This run uses the IHP SG13G2 PDK with a modified .lib file. The gates' delay, capacitance and power values were changed, so the results differ from those of the original IHP SG13G2. The other PDK files (.lef, .gds, wire RC) are unchanged.

--- config.mk ---
export PLATFORM = ihp-sg13g2
export DESIGN_NAME = fu_operand_regfile_flat
export DESIGN_NICKNAME = d
export VERILOG_FILES = /design/src/rtl/fu_operand_regfile_if.sv /design/src/rtl/fu_operand_regfile.sv /design/src/flat_wrapper.sv
export SDC_FILE = /design/constraint.sdc
export NUM_CORES = 1
export LEC_CHECK = 0
export ABC_AREA = 1
export BUFFER_PORTS_ARGS = -buffer_cell sg13g2_buf_2
export CELL_PAD_IN_SITES_DETAIL_PLACEMENT = 1
export CELL_PAD_IN_SITES_GLOBAL_PLACEMENT = 1
export CORE_UTILIZATION = 40
export CTS_BUF_LIST = sg13g2_buf_16
export DETAILED_ROUTE_END_ITERATION = 16
export LIB_FILES = /design/modified/sg13g2_stdcell_typ_1p20V_25C.lib
export PLACE_DENSITY_LB_ADDON = 0.1
export SLEW_MARGIN = 20
export SYNTH_ARGS = -nofsm -noshare
export SYNTH_HDL_FRONTEND = slang
export SYNTH_SLANG_ARGS = --single-unit
--- constraint.sdc ---
create_clock -name clk -period 1.5 [get_ports clk]
set_input_delay 0 -clock clk [delete_from_list [all_inputs] [get_ports clk]]
set_output_delay 0 -clock clk [all_outputs]
set_load 0.02 [all_outputs]
--- src/rtl/fu_operand_regfile_if.sv ---
// Operand/write-back bus between the control path and the FU operand register file.
// Inputs are sampled on the rising clock. Outputs are combinational, except the flags and write count. There is no backpressure.
interface fu_operand_regfile_if #(
  parameter int NREG  = 8,
  parameter int WIDTH = 16
);
  localparam int AW = (NREG > 1) ? $clog2(NREG) : 1;

  logic [AW-1:0]    aa_in;
  logic [AW-1:0]    ba_in;
  logic             mb_in;
  logic [WIDTH-1:0] const_in;
  logic [AW-1:0]    da_in;
  logic             rw_in;
  logic             md_in;
  logic [WIDTH-1:0] f_in;
  logic [WIDTH-1:0] data_in;
  logic             z_in;
  logic             n_in;
  logic             fl_we_in;
  logic             fl_clr_in;
  logic [WIDTH-1:0] a_out;
  logic [WIDTH-1:0] b_out;
  logic [WIDTH-1:0] data_out;
  logic             z_flag;
  logic             n_flag;
  logic [7:0]       wr_cnt;

  modport master (
    output aa_in, ba_in, mb_in, const_in, da_in, rw_in, md_in,
           f_in, data_in, z_in, n_in, fl_we_in, fl_clr_in,
    input  a_out, b_out, data_out, z_flag, n_flag, wr_cnt
  );

  modport slave (
    input  aa_in, ba_in, mb_in, const_in, da_in, rw_in, md_in,
           f_in, data_in, z_in, n_in, fl_we_in, fl_clr_in,
    output a_out, b_out, data_out, z_flag, n_flag, wr_cnt
  );
endinterface

--- src/rtl/fu_operand_regfile.sv ---
// Register file feeding FU operands. Reads are 0-cycle with write-through bypass, and flags have 1-cycle latency.
// There is no backpressure: one write per clock, and a write is always accepted.
module fu_operand_regfile #(
  parameter int NREG  = 8,
  parameter int WIDTH = 16
) (
  input  logic                  clk,
  input  logic                  rst_n,
  fu_operand_regfile_if.slave   bus
);
  localparam int AW = (NREG > 1) ? $clog2(NREG) : 1;

  logic [WIDTH-1:0] r_regs [NREG];
  logic             r_z;
  logic             r_n;
  logic [7:0]       r_wr_cnt;

  logic [WIDTH-1:0] w_wd;
  logic             w_wr_en;
  logic [WIDTH-1:0] w_reg_b;

  assign w_wd = bus.md_in ? bus.data_in : bus.f_in;
  // A write held in reset never lands, so it must not bypass onto the read ports.
  assign w_wr_en = bus.rw_in & rst_n;

  always_ff @(posedge clk or negedge rst_n) begin
    if (!rst_n) begin
      for (int i = 0; i < NREG; i++) begin
        r_regs[i] <= '0;
      end
    end else if (bus.rw_in) begin
      r_regs[bus.da_in] <= w_wd;
    end
  end

  always_ff @(posedge clk or negedge rst_n) begin
    if (!rst_n) begin
      r_z <= 1'b0;
      r_n <= 1'b0;
    end else if (bus.fl_clr_in) begin
      r_z <= 1'b0;
      r_n <= 1'b0;
    end else if (bus.fl_we_in) begin
      r_z <= bus.z_in;
      r_n <= bus.n_in;
    end
  end

  always_ff @(posedge clk or negedge rst_n) begin
    if (!rst_n) begin
      r_wr_cnt <= 8'd0;
    end else if (bus.rw_in && (r_wr_cnt != 8'hFF)) begin
      r_wr_cnt <= r_wr_cnt + 8'd1;
    end
  end

  assign bus.a_out    = (w_wr_en && (bus.da_in == bus.aa_in)) ? w_wd : r_regs[bus.aa_in];
  assign w_reg_b      = (w_wr_en && (bus.da_in == bus.ba_in)) ? w_wd : r_regs[bus.ba_in];
  assign bus.b_out    = bus.mb_in ? bus.const_in : w_reg_b;
  assign bus.data_out = w_reg_b;
  assign bus.z_flag   = r_z;
  assign bus.n_flag   = r_n;
  assign bus.wr_cnt   = r_wr_cnt;

  // Bypassing FU output back into its own operand forms a combinational loop.
  a_no_fu_loop: assert property (@(posedge clk) disable iff (!rst_n)
    (bus.rw_in && !bus.md_in) |->
      ((bus.da_in != bus.aa_in) && (bus.mb_in || (bus.da_in != bus.ba_in))));

  logic [AW-1:0] w_unused_aw;
  assign w_unused_aw = '0;
endmodule
--- src/flat_wrapper.sv ---
// flat-port wrapper written by rule: the top's interface ports become plain ports
module fu_operand_regfile_flat 
#(
  parameter int NREG  = 8,
  parameter int WIDTH = 16
)
  (clk, rst_n, bus_aa_in, bus_ba_in, bus_mb_in, bus_const_in, bus_da_in, bus_rw_in, bus_md_in, bus_f_in, bus_data_in, bus_z_in, bus_n_in, bus_fl_we_in, bus_fl_clr_in, bus_a_out, bus_b_out, bus_data_out, bus_z_flag, bus_n_flag, bus_wr_cnt);
  fu_operand_regfile_if #(.NREG(NREG), .WIDTH(WIDTH)) bus_i ();
  input  logic clk;
  input  logic rst_n;
  input wire logic [$bits(bus_i.aa_in)-1:0] bus_aa_in;
  input wire logic [$bits(bus_i.ba_in)-1:0] bus_ba_in;
  input wire logic [$bits(bus_i.mb_in)-1:0] bus_mb_in;
  input wire logic [$bits(bus_i.const_in)-1:0] bus_const_in;
  input wire logic [$bits(bus_i.da_in)-1:0] bus_da_in;
  input wire logic [$bits(bus_i.rw_in)-1:0] bus_rw_in;
  input wire logic [$bits(bus_i.md_in)-1:0] bus_md_in;
  input wire logic [$bits(bus_i.f_in)-1:0] bus_f_in;
  input wire logic [$bits(bus_i.data_in)-1:0] bus_data_in;
  input wire logic [$bits(bus_i.z_in)-1:0] bus_z_in;
  input wire logic [$bits(bus_i.n_in)-1:0] bus_n_in;
  input wire logic [$bits(bus_i.fl_we_in)-1:0] bus_fl_we_in;
  input wire logic [$bits(bus_i.fl_clr_in)-1:0] bus_fl_clr_in;
  output wire logic [$bits(bus_i.a_out)-1:0] bus_a_out;
  output wire logic [$bits(bus_i.b_out)-1:0] bus_b_out;
  output wire logic [$bits(bus_i.data_out)-1:0] bus_data_out;
  output wire logic [$bits(bus_i.z_flag)-1:0] bus_z_flag;
  output wire logic [$bits(bus_i.n_flag)-1:0] bus_n_flag;
  output wire logic [$bits(bus_i.wr_cnt)-1:0] bus_wr_cnt;
  assign bus_i.aa_in = bus_aa_in;
  assign bus_i.ba_in = bus_ba_in;
  assign bus_i.mb_in = bus_mb_in;
  assign bus_i.const_in = bus_const_in;
  assign bus_i.da_in = bus_da_in;
  assign bus_i.rw_in = bus_rw_in;
  assign bus_i.md_in = bus_md_in;
  assign bus_i.f_in = bus_f_in;
  assign bus_i.data_in = bus_data_in;
  assign bus_i.z_in = bus_z_in;
  assign bus_i.n_in = bus_n_in;
  assign bus_i.fl_we_in = bus_fl_we_in;
  assign bus_i.fl_clr_in = bus_fl_clr_in;
  assign bus_a_out = bus_i.a_out;
  assign bus_b_out = bus_i.b_out;
  assign bus_data_out = bus_i.data_out;
  assign bus_z_flag = bus_i.z_flag;
  assign bus_n_flag = bus_i.n_flag;
  assign bus_wr_cnt = bus_i.wr_cnt;
  fu_operand_regfile #(.NREG(NREG), .WIDTH(WIDTH)) u_core (.clk(clk), .rst_n(rst_n), .bus(bus_i));
endmodule
--- ihp-sg13g2_excerpts/config.mk ---
# From ihp-sg13g2/config.mk (excerpt)
# A value set with ?= is a default, which the design's own settings replace.
export DONT_USE_CELLS += \
sg13g2_lgcp_1 \
sg13g2_sighold \
sg13g2_slgcp_1 \
sg13g2_dfrbp_2
export IO_PLACER_V ?= Metal2
export IO_PLACER_H ?= Metal3
export CORE_MARGIN ?= 17.5
export PLACE_DENSITY ?= 0.65
export MIN_ROUTING_LAYER    ?= Metal2
export MAX_ROUTING_LAYER    ?= Metal5
--- ihp-sg13g2_excerpts/tech.lef ---
# From ihp-sg13g2/lef/sg13g2_tech.lef (excerpt)
LAYER Metal1
  TYPE ROUTING ;
  DIRECTION HORIZONTAL ;
  PITCH 0.42 ;
  WIDTH 0.16 ;
END Metal1
LAYER Metal2
  TYPE ROUTING ;
  DIRECTION VERTICAL ;
  PITCH 0.48 ;
  WIDTH 0.20 ;
END Metal2
LAYER Metal3
  TYPE ROUTING ;
  DIRECTION HORIZONTAL ;
  PITCH 0.42 ;
  WIDTH 0.20 ;
END Metal3
LAYER Metal4
  TYPE ROUTING ;
  DIRECTION VERTICAL ;
  PITCH 0.48 ;
  WIDTH 0.20 ;
END Metal4
LAYER Metal5
  TYPE ROUTING ;
  DIRECTION HORIZONTAL ;
  PITCH 0.42 ;
  WIDTH 0.20 ;
END Metal5
# From ihp-sg13g2/lef/sg13g2_stdcell.lef (excerpt)
SITE CoreSite
  CLASS CORE ;
  SIZE 0.48 BY 3.78 ;
END CoreSite
--- ihp-sg13g2_excerpts/setRC.tcl ---
# From ihp-sg13g2/setRC.tcl (excerpt)
# Resistance in kohm and capacitance in pF, per um of wire. Final timing uses extracted values instead.
set_layer_rc -layer Metal2 -resistance 2.53519E-03 -capacitance 1.69121E-04
set_layer_rc -layer Metal3 -resistance 1.54329E-03 -capacitance 1.82832E-04
set_layer_rc -layer Metal4 -resistance 6.31424E-04 -capacitance 1.66454E-04
set_layer_rc -layer Metal5 -resistance 6.84051E-04 -capacitance 8.57431E-05
set_wire_rc -signal -resistance 2.07259E-03 -capacitance 1.73072E-04
set_wire_rc -clock -resistance 2.48603E-03 -capacitance 1.44812E-04
--- ihp-sg13g2_excerpts/modified/cells.lib ---
/* Modified .lib (not the original IHP SG13G2 values) */
/* Excerpt of the modified library that the flow read. It holds, for a selection of cell families,
   the type with the most total area after synthesis (run 1). It also covers part of the worst setup
   path after synthesis (run 1). Some of that path's arcs have their delay table, with only the
   index points near the path's slews and loads. Further tables are examples, with their first few
   index points only. Everything else is left out. */
/* /design/modified/sg13g2_stdcell_typ_1p20V_25C.lib (modified) */
library (sg13g2_stdcell_typ_1p20V_25C) {
  delay_model : table_lookup;
  capacitive_load_unit (1,pf);
  leakage_power_unit : "1pW";
  time_unit : "1ns";
  voltage_unit : "1V";
  nom_voltage : 1.2;
  power_lut_template (POWER_7x7ds1) {
    variable_1 : input_transition_time;
    variable_2 : total_output_net_capacitance;
  }
  lu_table_template (TIMING_DELAY_7x7ds1) {
    variable_1 : input_net_transition;
    variable_2 : total_output_net_capacitance;
  }
  power_lut_template (passive_POWER_7x1ds1) {
    variable_1 : input_transition_time;
  }
  cell (sg13g2_a21oi_1) {
    area : 9.072;
    cell_leakage_power : 234.678;
    pin (Y) {
      direction : "output";
      function : "!((A1*A2)+B1)";
      max_capacitance : 0.3;
      timing () {
        related_pin : "A1";
        timing_sense : negative_unate;
        timing_type : combinational;
        cell_rise (TIMING_DELAY_7x7ds1) {
          index_1 ("0.0186, 0.0966, 0.174");
          index_2 ("0.001, 0.0234");
          values ( \
            "0.041281, 0.157259", \
            "0.0639301, 0.185823", \
            "0.0763282, 0.209838" \
          );
        }
      }
      internal_power () {
        related_pin : "B1";
        rise_power (POWER_7x7ds1) {
          index_1 ("0.0186, 0.0966");
          index_2 ("0.001, 0.0234, 0.039");
          values ( \
            "0.00182997, 0.00219508, 0.0021614", \
            "0.00178146, 0.00199201, 0.0020312" \
          );
        }
      }
    }
    pin (A1) {
      direction : "input";
      capacitance : 0.00346601;
    }
    pin (A2) {
      direction : "input";
      capacitance : 0.00350691;
    }
    pin (B1) {
      direction : "input";
      capacitance : 0.00331003;
    }
  }
  cell (sg13g2_buf_2) {
    area : 9.072;
    cell_leakage_power : 246.901;
    pin (X) {
      direction : "output";
      function : "A";
      max_capacitance : 0.6;
      timing () {
        related_pin : "A";
        timing_sense : positive_unate;
        timing_type : combinational;
        cell_fall (TIMING_DELAY_7x7ds1) {
          index_1 ("0.0186, 0.0966, 0.174");
          index_2 ("0.001, 0.0468, 0.078");
          values ( \
            "0.0842458, 0.169144, 0.217634", \
            "0.134314, 0.221006, 0.269613", \
            "0.167231, 0.256552, 0.305371" \
          );
        }
      }
    }
    pin (A) {
      direction : "input";
      capacitance : 0.00301215;
    }
  }
  cell (sg13g2_dfrbpq_1) {
    area : 48.9888;
    cell_leakage_power : 714.722;
    pin (Q) {
      direction : "output";
      function : "IQ";
      max_capacitance : 0.3;
      timing () {
        related_pin : "CLK";
        timing_sense : non_unate;
        timing_type : rising_edge;
        cell_rise (TIMING_DELAY_7x7ds1) {
          index_1 ("0.0186, 0.0966");
          index_2 ("0.0234, 0.039, 0.0648");
          values ( \
            "0.279161, 0.333739, 0.424295", \
            "0.327225, 0.381949, 0.472054" \
          );
        }
      }
    }
    pin (CLK) {
      direction : "input";
      capacitance : 0.00285277;
      internal_power () {
        rise_power (passive_POWER_7x1ds1) {
          index_1 ("0.0186, 0.0966, 0.174");
          values ( \
            "0.0102735, 0.00991427, 0.00993882" \
          );
        }
      }
    }
    pin (D) {
      direction : "input";
      capacitance : 0.00146221;
    }
    pin (RESET_B) {
      direction : "input";
      capacitance : 0.00523926;
    }
    ff (IQ,IQN) {
      clear : "RESET_B'";
      clocked_on : "CLK";
      next_state : "D";
    }
  }
  cell (sg13g2_inv_1) {
    area : 5.4432;
    cell_leakage_power : 62.3732;
    pin (Y) {
      direction : "output";
      function : "!(A)";
      max_capacitance : 0.3;
      timing () {
        related_pin : "A";
        timing_sense : negative_unate;
        timing_type : combinational;
        cell_rise (TIMING_DELAY_7x7ds1) {
          index_1 ("0.0186, 0.0966");
          index_2 ("0.001, 0.0234, 0.039");
          values ( \
            "0.0230325, 0.0950845, 0.143513", \
            "0.0446134, 0.142664, 0.193023" \
          );
        }
      }
    }
    pin (A) {
      direction : "input";
      capacitance : 0.00421515;
    }
  }
  cell (sg13g2_nand2_1) {
    area : 7.2576;
    cell_leakage_power : 106.432;
    pin (Y) {
      direction : "output";
      function : "!(A*B)";
      max_capacitance : 0.3;
      internal_power () {
        related_pin : "B";
        rise_power (POWER_7x7ds1) {
          index_1 ("0.0186, 0.0966, 0.174");
          index_2 ("0.001, 0.0234");
          values ( \
            "0.0017647, 0.00189817", \
            "0.00162669, 0.00177502", \
            "0.00173194, 0.00171923" \
          );
        }
      }
    }
    pin (A) {
      direction : "input";
      capacitance : 0.00343426;
    }
    pin (B) {
      direction : "input";
      capacitance : 0.00354396;
    }
  }
  cell (sg13g2_nand2_2) {
    area : 10.8864;
    pin (Y) {
      direction : "output";
      function : "!(A*B)";
      max_capacitance : 0.6;
      timing () {
        related_pin : "A";
        timing_sense : negative_unate;
        timing_type : combinational;
        cell_rise (TIMING_DELAY_7x7ds1) {
          index_1 ("0.0186, 0.0966");
          index_2 ("0.001, 0.0468");
          values ( \
            "0.0192181, 0.0814915", \
            "0.0366336, 0.121591" \
          );
        }
      }
    }
    pin (A) {
      direction : "input";
      capacitance : 0.00665403;
    }
    pin (B) {
      direction : "input";
      capacitance : 0.00679862;
    }
  }
  cell (sg13g2_nand4_1) {
    area : 10.8864;
    pin (Y) {
      direction : "output";
      function : "!(A*B*C*D)";
      max_capacitance : 0.3;
      timing () {
        related_pin : "A";
        timing_sense : negative_unate;
        timing_type : combinational;
        cell_fall (TIMING_DELAY_7x7ds1) {
          index_1 ("0.0186, 0.0966, 0.174");
          index_2 ("0.001, 0.0234");
          values ( \
            "0.0537137, 0.222037", \
            "0.0782868, 0.253331", \
            "0.0956008, 0.28458" \
          );
        }
      }
    }
    pin (A) {
      direction : "input";
      capacitance : 0.00341653;
    }
    pin (B) {
      direction : "input";
      capacitance : 0.0035823;
    }
    pin (C) {
      direction : "input";
      capacitance : 0.00360459;
    }
    pin (D) {
      direction : "input";
      capacitance : 0.00356921;
    }
  }
  cell (sg13g2_nor2_1) {
    area : 7.2576;
    cell_leakage_power : 169.164;
    pin (Y) {
      direction : "output";
      function : "!(A+B)";
      max_capacitance : 0.3;
    }
    pin (A) {
      direction : "input";
      capacitance : 0.00450021;
    }
    pin (B) {
      direction : "input";
      capacitance : 0.00432021;
    }
  }
  cell (sg13g2_nor2b_1) {
    area : 9.072;
    pin (Y) {
      direction : "output";
      function : "!(A+!B_N)";
      max_capacitance : 0.3;
      timing () {
        related_pin : "A";
        timing_sense : negative_unate;
        timing_type : combinational;
        cell_rise (TIMING_DELAY_7x7ds1) {
          index_1 ("0.0966, 0.174, 0.3294");
          index_2 ("0.001, 0.0234");
          values ( \
            "0.0559239, 0.195226", \
            "0.0677916, 0.22733", \
            "0.0839786, 0.28319" \
          );
        }
      }
    }
    pin (A) {
      direction : "input";
      capacitance : 0.00432675;
    }
    pin (B_N) {
      direction : "input";
      capacitance : 0.00335358;
    }
  }
  cell (sg13g2_o21ai_1) {
    area : 9.072;
    cell_leakage_power : 126.64;
    pin (Y) {
      direction : "output";
      function : "!((A1+A2)*B1)";
      max_capacitance : 0.3;
      timing () {
        related_pin : "A1";
        timing_sense : negative_unate;
        timing_type : combinational;
        cell_rise (TIMING_DELAY_7x7ds1) {
          index_1 ("0.0186, 0.0966, 0.174");
          index_2 ("0.001, 0.0234");
          values ( \
            "0.0648363, 0.216918", \
            "0.0924879, 0.248351", \
            "0.110467, 0.275252" \
          );
        }
      }
    }
    pin (A1) {
      direction : "input";
      capacitance : 0.00421444;
    }
    pin (A2) {
      direction : "input";
      capacitance : 0.00417575;
    }
    pin (B1) {
      direction : "input";
      capacitance : 0.00401204;
    }
  }
  cell (sg13g2_xnor2_1) {
    area : 14.5152;
    cell_leakage_power : 389.534;
    pin (Y) {
      direction : "output";
      function : "!(A^B)";
      max_capacitance : 0.3;
      timing () {
        related_pin : "A";
        timing_sense : non_unate;
        timing_type : combinational;
        cell_rise (TIMING_DELAY_7x7ds1) {
          index_1 ("0.0186, 0.0966, 0.174");
          index_2 ("0.001, 0.0234");
          values ( \
            "0.0794183, 0.272166", \
            "0.119629, 0.319131", \
            "0.144609, 0.359696" \
          );
        }
      }
    }
    pin (A) {
      direction : "input";
      capacitance : 0.00652128;
    }
    pin (B) {
      direction : "input";
      capacitance : 0.00590244;
    }
  }
}
# results with the modified .lib
==> Word-level counts from Yosys, hierarchy flattened <==
Cells that the tools add are included.
{ "word_totals": {"ff_bits": 138, "input_bits": 66, "out_inout_bits": 58, "elab_cells": 45} }
{ "op_classes": {"add_sub_neg": 1, "n_lt_le_gt_ge": 4, "n_eq_ne": 3, "n_mux": 17, "bitwise_logic": 4, "reduce_logical": 5} }
{ "op_table": {"columns": ["cell", "n"], "rows": [
  ["two-way mux 16 bit", 9],
  ["bitwise mux 128 bit", 1],
  ["binary-select mux 16 bit (select 3 bit)", 2],
  ["demux 16 bit (select 3 bit)", 1],
  ["greater-or-equal comparator 4 bit (second input constant)", 3],
  ["NOT 3 -> 4 bit", 3],
  ["adder 8 x 1 -> 8 bit (second input constant)", 1],
  ["!= test 8 bit (second input constant)", 1],
  ["== test 3 bit", 2],
  ["logical AND 1 bit", 4],
  ["< comparator 4 x 1 -> 1 bit (second input constant)", 1],
  ["two-way mux 1 bit", 4],
  ["nonzero test 2 bit", 1],
  ["AND 1 bit", 1]
]} }

==> Longest topological paths before layout <==
Gate-level depths: netlist (run 1).
{ "depth": {"ltp_word": 6, "depth_mapped": 10, "ltp_nobuf": 8} }

==> Worst setup path after synthesis (run 1) <==
Ideal clock, no wire load.
{ "synth_timing": {"kind": "reg-to-reg", "from": "register u_core.r_wr_cnt[0] (netlist: u_core.bus.wr_cnt[0])", "to": "register u_core.r_wr_cnt[1] (netlist: u_core.bus.wr_cnt[1])", "setup_time_ns": 0.148, "arrival_ns": 1.144, "t_required_ns": 1.352, "path_slack_ns": 0.207, "path_stages_with_launch": 9, "path_buffers": 2, "period_less_slack_ns": 1.293, "cell_sequence": "dfrbpq_1 -> buf_4 -> nand4_1 -> nor2b_1 -> nand4_1 -> buf_2 -> nand2_2 -> nand2_1 -> nand2_1"} }
{ "synth_between": {"elab_chain_cells": 2, "word_cells_on_any_way": 3, "classes_between": "add/sub (1); eq/ne (1); reduce/logical (1)"} }
{ "synth_lines": {"columns": ["element", "line", "text"], "rows": [
  ["start: declaration", "fu_operand_regfile.sv:16", "logic [7:0] r_wr_cnt;"],
  ["start signal: assignment", "fu_operand_regfile.sv:53", "r_wr_cnt <= r_wr_cnt + 8'd1;"],
  ["branches (longest 2 deep; another with adder 8 x 1 -> 8 bit)", null, null]
]} }
Several ways; the timed one is not identified.
A chain may end at the register's enable or synchronous reset.

==> Final worst setup path (run 1) <==
{ "layout_timing": {"from": "input bus_z_in", "to": "register u_core.r_z (netlist: u_core.bus.z_flag)"} }
{ "layout_between": {"elab_chain_cells": 2} }
{ "layout_lines": {"columns": ["element", "line", "text"], "rows": [
  ["start: declaration", "flat_wrapper.sv:20", "input wire logic [$bits(bus_i.z_in)-1:0] bus_z_in;"],
  ["two-way mux 1 bit", "fu_operand_regfile.sv:43", "end else if (bus.fl_we_in) begin"],
  ["two-way mux 1 bit", "fu_operand_regfile.sv:40", "end else if (bus.fl_clr_in) begin"],
  ["end signal: assignment", "fu_operand_regfile.sv:44", "r_z <= bus.z_in;"],
  ["end: declaration", "fu_operand_regfile.sv:14", "logic r_z;"]
]} }
No other way between the ends. The select of a mux whose other input is x is not followed.

==> Use of the excerpt's cells after synthesis (run 1) <==
{ "synth_cell_usage": {"columns": ["cell", "n", "total_area_um2"], "rows": [
  ["dfrbpq_1", 138, 6760.5],
  ["a21oi_1", 211, 1914.2],
  ["nand2_1", 191, 1386.2],
  ["o21ai_1", 148, 1342.7],
  ["nor2_1", 116, 841.9],
  ["inv_1", 121, 658.6],
  ["buf_2", 64, 580.6],
  ["nand2_2", 4, 43.5],
  ["xnor2_1", 3, 43.5],
  ["nand4_1", 3, 32.7],
  ["nor2b_1", 2, 18.1],
  ["types not in the excerpt (15)", 220, 2346.7],
  ["total", 1221, 15969.2]
]} }

==> Cell delays on the worst setup path before layout (run 1) <==
Ideal clock, no wire load.
{ "synth_path_start": {"kind": "reg-to-reg", "launch_clk_at_ns": 0.0000} }
{ "synth_path_arcs": {"columns": ["cell", "pins", "edge_in_out", "input_transition_ns", "fanout", "output_load_pF", "cell_delay_ns"], "rows": [
  ["dfrbpq_1", "CLK to Q", "rise to rise", 0.0000, 2, 0.0244, 0.2713],
  ["buf_4", "A to X", "rise to rise", 0.1352, 6, 0.0235, 0.2018],
  ["nand4_1", "A to Y", "rise to fall", 0.0623, 2, 0.0101, 0.1374],
  ["nor2b_1", "A to Y", "fall to rise", 0.1554, 3, 0.0104, 0.1297],
  ["nand4_1", "A to Y", "rise to fall", 0.1177, 1, 0.0030, 0.0987],
  ["buf_2", "A to X", "fall to fall", 0.0832, 6, 0.0235, 0.1681],
  ["nand2_2", "A to Y", "fall to rise", 0.0686, 5, 0.0174, 0.0579],
  ["nand2_1", "A to Y", "rise to fall", 0.0529, 1, 0.0034, 0.0480],
  ["nand2_1", "A to Y", "fall to rise", 0.0525, 1, 0.0014, 0.0313]
]} }
{ "synth_path_end": {"arrival_ns": 1.1442, "t_required_ns": 1.3516, "path_slack_ns": 0.2075} }

# results with the modified .lib
==> insert_results.sql, run 1 <==
INSERT INTO impl_metrics (metric_group, metric, value, unit) VALUES
('status', 'status', 'finished, violations left', ''),
('status', 'failing_checks', 'max-fanout violations', ''),
('sta', 'fin_worst_skew', '0.000390', 'ns'),
('clock_network', 'clk_latency', '0.44', 'ns'),
('logic_synthesis', 'synthesis.nets', '1287', ''),
('logic_synthesis', 'yosys_warnings', '1', ''),
('layout', 'fillers', '2798', ''),
('placement', 'hpwl', '36300', 'um'),
('worst_setup_path', 'timing.rr.start', 'u_core.bus.wr_cnt[2]', ''),
('min_path', 'worst_hold_path_type', 'primary input to flip-flop', ''),
('logic_synthesis', 'synthesis.area', '16000', 'um^2'),
('layout', 'multi_input_comb_area', '7430', 'um^2'),
('floorplan', 'core.rowCount', '52', ''),
('worst_setup_path', 'cp_cell_sequence', 'dlygate4sd3_1, buf_2, nand3_1, dlygate4sd3_1, o21ai_1, dlygate4sd3_1', ''),
('worst_setup_path', 'timing.critical_path.slowest_stage_cell', 'sg13g2_dlygate4sd3_1', ''),
('worst_setup_path', 'crit_buf_inv', '4', ''),
('detailed_routing', 'route.detailed.wl_per_inst', '30.7', 'um'),
('detailed_routing', 'wirelength', '46600', 'um'),
('worst_setup_path', 'worst_path_max_fanout', '1', ''),
('worst_setup_path', 'cp_data_arrival_time', '1.77', 'ns'),
('sta', 'final-hold-violation-count', '0', ''),
('clock_network', 'cts.sinks', '138', ''),
('grt', 'grt.overflow.total', '0', ''),
('min_path', 'hold_start', 'bus_rw_in', ''),
('worst_setup_path', 'worst_ep_required_time', '1.79', 'ns'),
('logic_synthesis', 'postSynthCellCount', '1221', ''),
('power', 'power_density', '648', 'nW/um^2'),
('power', 'power.total', '13.4', 'mW'),
('power', 'ir_drop_worst_vdd', '16.9', 'mV'),
('detailed_routing', 'detail_route.drc_violations', '0', ''),
('sta', 'slew_headroom', '81.6', '%'),
('placement', 'dpl.cell_count', '1434', ''),
('sta', 'slew_viols_final', '0', ''),
('power', 'leakagePower', '2250', 'nW'),
('sta', 'timing.final.crit_share', '98.8', '%'),
('sta', 'setup_violations', '0', ''),
('clock_network', 'cts_made_buffers', '49', ''),
('layout', 'final-seq-area', '6770', 'um^2'),
('floorplan', 'floorplan.die.width', '235', 'um'),
('layout', 'diodes', '0', ''),
('min_path', 'min_to', 'u_core.r_regs[94]', ''),
('floorplan', 'tapcell.inserted', '0', ''),
('floorplan', 'ioPinCount', '124', ''),
('worst_setup_path', 'critPathMaxStageDelay', '0.55', 'ns'),
('sta', 'setup_tns_final', '0', 'ns'),
('logic_synthesis', 'post_synth_main_area_contributors', 'sg13g2_dfrbpq_1, sg13g2_a21oi_1, sg13g2_nand2_1', ''),
('worst_setup_path', 'critPathLaunchType', 'primary input', ''),
('floorplan', 'die_h', '235', 'um'),
('layout', 'nNetsFinal', '1576', ''),
('grt', 'grt_pass1_wl', '70000', 'um'),
('clock_network', 'cts_root_buf', 'sg13g2_buf_16', ''),
('layout', 'layout-drive-gt1-share', '20.4', '%'),
('logic_synthesis', 'synth-seq-area-share', '42.3', '%'),
('logic_synthesis', 'synth_cell_types', '26', ''),
('floorplan', 'starting_utilization_of_the_core_area', '40.8', '%'),
('worst_setup_path', 'timing.setup.critical_path_class', 'primary input to flip-flop', ''),
('detailed_routing', 'drt_iter0_markers', '490', ''),
('detailed_routing', 'vias', '9306', ''),
('layout', 'areaGrowthSynthToFinish', '29.5', '%'),
('sta', 'fanout_violations', '1', ''),
('logic_synthesis', 'ys_seq_elements', '138', ''),
('worst_setup_path', 'regToRegEndpoint', 'u_core.bus.wr_cnt[1]', ''),
('logic_synthesis', 'synth.top_cell.area_share', '42.3', '%'),
('clock_network', 'worst_setup_hold_path_clk_slew', '0.03', 'ns'),
('worst_setup_path', 'cpLargestDelayFamily', 'buffers and inverters', ''),
('grt', 'grt_pass1_vias', '9666', ''),
('grt', 'antenna_found_initial', '0', ''),
('grt', 'grtUsageTotal', '11.1', '%'),
('placement', 'place.port_buffers', '123', ''),
('sta', 'final_critical_delay_including_setup_and_external_delays', '1.48', 'ns'),
('floorplan', 'fp.dieArea', '55100', 'um^2');
registers in the layout, summed over array words and instances (netlist names):
name and cells:
u_core.bus.n_flag 1, u_core.r_regs 128, u_core.bus.z_flag 1, u_core.bus.wr_cnt 8
per-stage QoR:
step / hold WS (ns) / utilization, % / worst slack, ns / instance area [um^2]
floorplan: 0.113 / - / 0.207 / 16000
global placement: 0.210 / 45.8 / 0.0378 / 17900
detailed placement: 0.216 / 45.8 / 0.0267 / 17900
CTS: 0.00180 / 52.5 / 0.0163 / 20600
global route: 0.0319 / 52.8 / -0.0361 / 20700
finish: 0.0274 / 52.8 / 0.0186 / 20700
power breakdown:
part	internal, mW	switching (mW)
Sequential	5.48	0.393
Combinational	0.707	1.55
Clock	3.47	1.81
cell usage in the layout (no fill, tap or decap):
master                  n
sg13g2_buf_16          49
sg13g2_nand2_1        191
sg13g2_nor3_1          16
sg13g2_a22oi_1         31
sg13g2_buf_4           11
sg13g2_nor2b_1          2
sg13g2_buf_1          121
sg13g2_nand2b_1        49
sg13g2_inv_1          122
sg13g2_nor3_2           8
sg13g2_xnor2_1          3
sg13g2_buf_2          170
sg13g2_inv_2           11
sg13g2_dfrbpq_2         5
sg13g2_nand4_1          3
sg13g2_nand3b_1         1
sg13g2_nand2_2          4
sg13g2_o21ai_1        148
sg13g2_nand2b_2         1
sg13g2_a21oi_1        206
sg13g2_a21oi_2         25
sg13g2_nand3_1         42
sg13g2_nor2_1         116
sg13g2_xor2_1           1
sg13g2_dfrbpq_1       133
sg13g2_inv_4            3
sg13g2_buf_8           22
sg13g2_dlygate4sd3_1   23
sg13g2_nor2_2           1
worst register-to-register path, delay by kind of cell, from the launching register on:
family                 cells  stage delay [ns]
buffers and inverters      1             0.20
flip-flops                 1             0.24
AND/OR/NAND/NOR            5             0.71
logic make-up after synthesis:
| kind of cell | after synthesis | share of synthesized area (%) |
|---|---|---|
| simple gates | 434 | 21.6 |
| compound gates | 410 | 24.3 |
| buf+inv | 235 | 11.3 |
| flops | 138 | 42.3 |
| xor+xnor | 4 | 0.364 |
cell type report:
| type | instances | share of cell area (%) |
|---|---|---|
| Clock buffer | 49 | 10.8 |
| Timing Repair Buffer | 347 | 16.8 |
| Sequential cell | 138 | 32.7 |
| Inverter | 126 | 3.49 |
| Multi-Input combinational cell | 848 | 35.9 |
| Clock inverter | 10 | 0.263 |
how the worst max path moves through the flow:
stage,slack [ns],to,start,cells past startpoint
5_1_grt,-0.04,bus_a_out[12],u_core.r_regs[92],7
3_5_place_dp,0.03,bus_a_out[12],bus_aa_in[0],8
2_1_floorplan,0.21,u_core.bus.wr_cnt[1],u_core.bus.wr_cnt[0],8
3_3_place_gp,0.04,bus_a_out[12],bus_aa_in[0],8
4_1_cts,0.02,bus_b_out[4],u_core.r_regs[100],7
6_report,0.02,u_core.bus.z_flag,bus_z_in,6
timing repair:
item / in CTS / in global routing
hold buffers: 22 / 1
endpoints found under the hold margin: 21 / 5
resized for setup: 0 / 28
setup buffers: 0 / 2
setup endpoints to repair: 0 / 30
synth_stat cells:
| cell type | count |
|---|---|
| sg13g2_inv_2 | 2 |
| sg13g2_inv_1 | 121 |
| sg13g2_a21oi_1 | 211 |
| sg13g2_buf_8 | 4 |
| sg13g2_inv_4 | 3 |
| sg13g2_buf_16 | 1 |
| sg13g2_xor2_1 | 1 |
| sg13g2_o21ai_1 | 148 |
| sg13g2_a22oi_1 | 31 |
| sg13g2_nand2_1 | 191 |
| sg13g2_buf_1 | 27 |
| sg13g2_nor3_2 | 8 |
| sg13g2_nor2_2 | 1 |
| sg13g2_nand4_1 | 3 |
| sg13g2_buf_4 | 13 |
| sg13g2_nand3b_1 | 1 |
| sg13g2_dfrbpq_1 | 138 |
| sg13g2_nor2b_1 | 2 |
| sg13g2_nand3_1 | 42 |
| sg13g2_buf_2 | 64 |
| sg13g2_a21oi_2 | 20 |
| sg13g2_nor2_1 | 116 |
| sg13g2_xnor2_1 | 3 |
| sg13g2_nor3_1 | 16 |
| sg13g2_nand2_2 | 4 |
| sg13g2_nand2b_1 | 50 |
routing by layer:
layer   global-route usage [%]  up-vias  routed length, um
Metal1                       -     4697                  -
Metal2                    27.8     4476              25300
Metal3                    17.5      133              20300
Metal4                   0.269        0                992
Metal5                       0        -                  0
Power figures use the tool's default switching activity.
==> run 2, diff against run 1 <==
--- a/config.mk
+++ b/config.mk
@@ -9,7 +9,7 @@
 export BUFFER_PORTS_ARGS = -buffer_cell sg13g2_buf_2
 export CELL_PAD_IN_SITES_DETAIL_PLACEMENT = 1
 export CELL_PAD_IN_SITES_GLOBAL_PLACEMENT = 1
-export CORE_UTILIZATION = 40
+export CORE_UTILIZATION = 45
 export CTS_BUF_LIST = sg13g2_buf_16
 export DETAILED_ROUTE_END_ITERATION = 16
 export LIB_FILES = /design/modified/sg13g2_stdcell_typ_1p20V_25C.lib
# results with the modified .lib
==> insert_results.sql, run 2 (same netlist as run 1, synthesis figures left out) <==
INSERT INTO impl_metrics (metric_group, metric, value, unit) VALUES
('floorplan', 'tapcell.inserted', '0', ''),
('clock_network', 'tritoncts', 'built', ''),
('power', 'leakagePower', '1660', 'nW'),
('placement', 'hpwl', '34800', 'um'),
('sta', 'slew_viols_final', '0', ''),
('power', 'pwr-share-comb', '16.6', '%'),
('detailed_routing', 'detail_route.drc_violations', '0', ''),
('clock_network', 'clk_latency', '0.45', 'ns'),
('sta', 'rsz0062_at_grt', 'yes', ''),
('power', 'p_clk_share', '39.5', '%'),
('layout', 'layout-drive-gt1-share', '21.5', '%'),
('layout', 'regMostFlops', 'u_core.r_regs', ''),
('layout', 'layout_commonest_cell', 'sg13g2_a21oi_1', ''),
('worst_setup_path', 'worst-r2r-cell-count', '7', ''),
('clock_network', 'cts_root_buf', 'sg13g2_buf_16', ''),
('power', 'net-switching-power', '3.80', 'mW'),
('sta', 'setup_slack', '0.0412', 'ns'),
('clock_network', 'htreeDepth', '5', ''),
('run', 'maxCapViolations', '0', ''),
('sta', 'fin_worst_skew', '0.00199', 'ns'),
('power', 'intPower', '9.67', 'mW'),
('status', 'status', 'finished, violations left', ''),
('placement', 'place.port_buffers', '123', ''),
('layout', 'final_cell_count_no_fill', '1521', ''),
('sta', 'final_critical_delay_including_setup_and_external_delays', '1.46', 'ns'),
('grt', 'grtUsageTotal', '11.9', '%'),
('layout', 'largest_register_ffs', '128', ''),
('power', 'sw_frac_of_total', '28.2', '%'),
('sta', 'maxClockFrequency', '685', 'MHz'),
('grt', 'grt_busiest_layer', 'Metal2', ''),
('sta', 'timing.final.crit_share', '97.3', '%'),
('min_path', 'hold_start', 'bus_f_in[1]', ''),
('floorplan', 'starting_utilization_of_the_core_area', '45.9', '%'),
('grt', 'metal2_usage', '29.9', '%'),
('floorplan', 'ioPinCount', '124', ''),
('layout', 'diodes', '0', ''),
('status', 'failing_checks', 'max-fanout violations', ''),
('worst_setup_path', 'cp_data_arrival_time', '1.46', 'ns'),
('layout', 'areaGrowthSynthToFinish', '29.5', '%'),
('worst_setup_path', 'worst_ep_required_time', '1.50', 'ns'),
('sta', 'final-hold-violation-count', '0', ''),
('placement', 'place_congestion', '0.519', ''),
('detailed_routing', 'route.detailed.wl_per_inst', '29.8', 'um'),
('clock_network', 'cts.sinks', '138', ''),
('clock_network', 'cts_made_buffers', '49', ''),
('min_path', 'worstHoldPathCells', '4', ''),
('worst_setup_path', 'timing.rr.start', 'u_core.bus.wr_cnt[3]', ''),
('grt', 'grt.overflow.total', '0', ''),
('floorplan', 'fp.dieArea', '49900', 'um^2'),
('layout', 'nNetsFinal', '1579', ''),
('detailed_routing', 'wirelength', '45300', 'um'),
('power', 'power_density', '652', 'nW/um^2'),
('power', 'share_seq_of_total_power', '43.9', '%'),
('placement', 'dp_slack', '-0.0335', 'ns'),
('min_path', 'worst_hold_path_type', 'primary input to flip-flop', ''),
('grt', 'antenna_found_initial', '0', ''),
('clock_network', 'clockBufferDepth', '3', ''),
('placement', 'dpl.cell_count', '1434', ''),
('grt', 'maximum_number_of_pins_on_one_net_before_global_route_repair', '17', ''),
('sta', 'fanout_violations', '1', ''),
('min_path', 'min_to', 'u_core.r_regs[1]', ''),
('sta', 'setup_violations', '0', ''),
('worst_setup_path', 'worst_path_max_fanout', '7', ''),
('sta', 'worstMarginPinSlew', '0.413', 'ns'),
('worst_setup_path', 'timing.setup.critical_path_class', 'primary input to output port', ''),
('detailed_routing', 'viasPerCell', '6.12', ''),
('detailed_routing', 'postRouteAntennaNets', '0', ''),
('sta', 'finalHoldWorstSlack', '0.0373', 'ns'),
('worst_setup_path', 'critPathLaunchType', 'primary input', ''),
('layout', 'most-common-layout-cells', 'sg13g2_a21oi_1, sg13g2_nand2_1, sg13g2_buf_2', ''),
('sta', 'slew_headroom', '83.5', '%'),
('grt', 'grt_util_metal3', '18.7', '%'),
('grt', 'metal4_usage', '0.383', '%'),
('floorplan', 'die_h', '223', 'um'),
('detailed_routing', 'vias', '9312', ''),
('floorplan', 'floorplan.die.width', '223', 'um'),
('detailed_routing', 'drt_iter0_markers', '440', ''),
('layout', 'utilization', '59.5', '%'),
('clock_network', 'worst_setup_hold_path_clk_slew', '0.03', 'ns'),
('power', 'ir_drop_worst_vdd', '18.5', 'mV'),
('grt', 'grt_pass1_wl', '69300', 'um'),
('floorplan', 'core.rowCount', '49', ''),
('detailed_routing', 'dr.pass1.iters', '4', ''),
('worst_setup_path', 'worst_setup_path_end_kind', 'output port', ''),
('worst_setup_path', 'setup.reg_to_reg.worst_slack', '0.23', 'ns'),
('floorplan', 'core_area', '34800', 'um^2'),
('grt', 'grt_pass1_vias', '9611', ''),
('worst_setup_path', 'regToRegEndpoint', 'u_core.bus.wr_cnt[3]', '');
run 2: cell types whose count changed in the layout (fill, tap and decap cells not counted), sizes merged:
cell         delta
buf             +8
dlygate4sd3     -5
run 2: power groups by stage:
| stage | Clock [mW] | Combinational [mW] | Sequential (mW) |
|---|---|---|---|
| after detailed placement | 0 | 2.14 | 5.92 |
| after floorplan | 0 | 1.37 | 5.83 |
| after CTS | 5.32 | 2.20 | 5.89 |
| after global placement | 0 | 2.08 | 5.90 |
| final | 5.32 | 2.24 | 5.92 |
| after global routing | 5.52 | 2.48 | 5.98 |
run 2: worst max-delay path by stage:
| stage | from | to | slack [ns] |
|---|---|---|---|
| floorplan | u_core.bus.wr_cnt[0] | u_core.bus.wr_cnt[1] | 0.21 |
| global placement | bus_aa_in[1] | bus_a_out[10] | -0.07 |
| detailed placement | bus_aa_in[1] | bus_a_out[10] | -0.03 |
| CTS | u_core.r_regs[78] | bus_a_out[14] | 0.02 |
| global route | u_core.r_regs[104] | bus_a_out[8] | -0.02 |
| finish | bus_aa_in[0] | bus_a_out[14] | 0.04 |
run 2: layout make-up:
type,instances,area [um^2]
flip-flops and latches,138,6800
multi-input cells,848,7420
clock buffers,49,2220
inverters,126,733
fillers,2433,14100
repair buffers,350,3460
clock inverters,10,54.4
run 2: critical path: stages:
cell and delay [ns]:
sg13g2_buf_2 0.17, sg13g2_inv_1 0.10, sg13g2_a21oi_1 0.09, sg13g2_nand4_1 0.25, sg13g2_buf_2 0.25, sg13g2_buf_1 0.13
sg13g2_o21ai_1 0.21, sg13g2_buf_2 0.25
run 2: through the flow:
| step | total power [mW] | TNS [ns] | cell area [um^2] |
|---|---|---|---|
| 2_1_floorplan | 7.20 | 0 | 16000 |
| 3_3_place_gp | 7.99 | -0.122 | 17900 |
| 3_5_place_dp | 8.06 | -0.0576 | 17900 |
| 4_1_cts | 13.4 | 0 | 20500 |
| 5_1_grt | 14.0 | -0.0172 | 20700 |
| 6_report | 13.5 | 0 | 20700 |
run 2: routing by layer:
metal | wire length [um] | up-vias
Metal5 | 0 | -
Metal2 | 24200 | 4410
Metal4 | 1400 | 0
Metal1 | - | 4712
Metal3 | 19800 | 190
run 2: timing repair:
action                                  4_1_cts  5_1_grt
hold buffers                                 20        0
endpoints found under the hold margin        22        0
endpoints found under the setup margin        2       41
gates cloned                                  0        0
pin swaps                                     1       14
setup buffers                                 2        9
gates resized for setup                       0       51
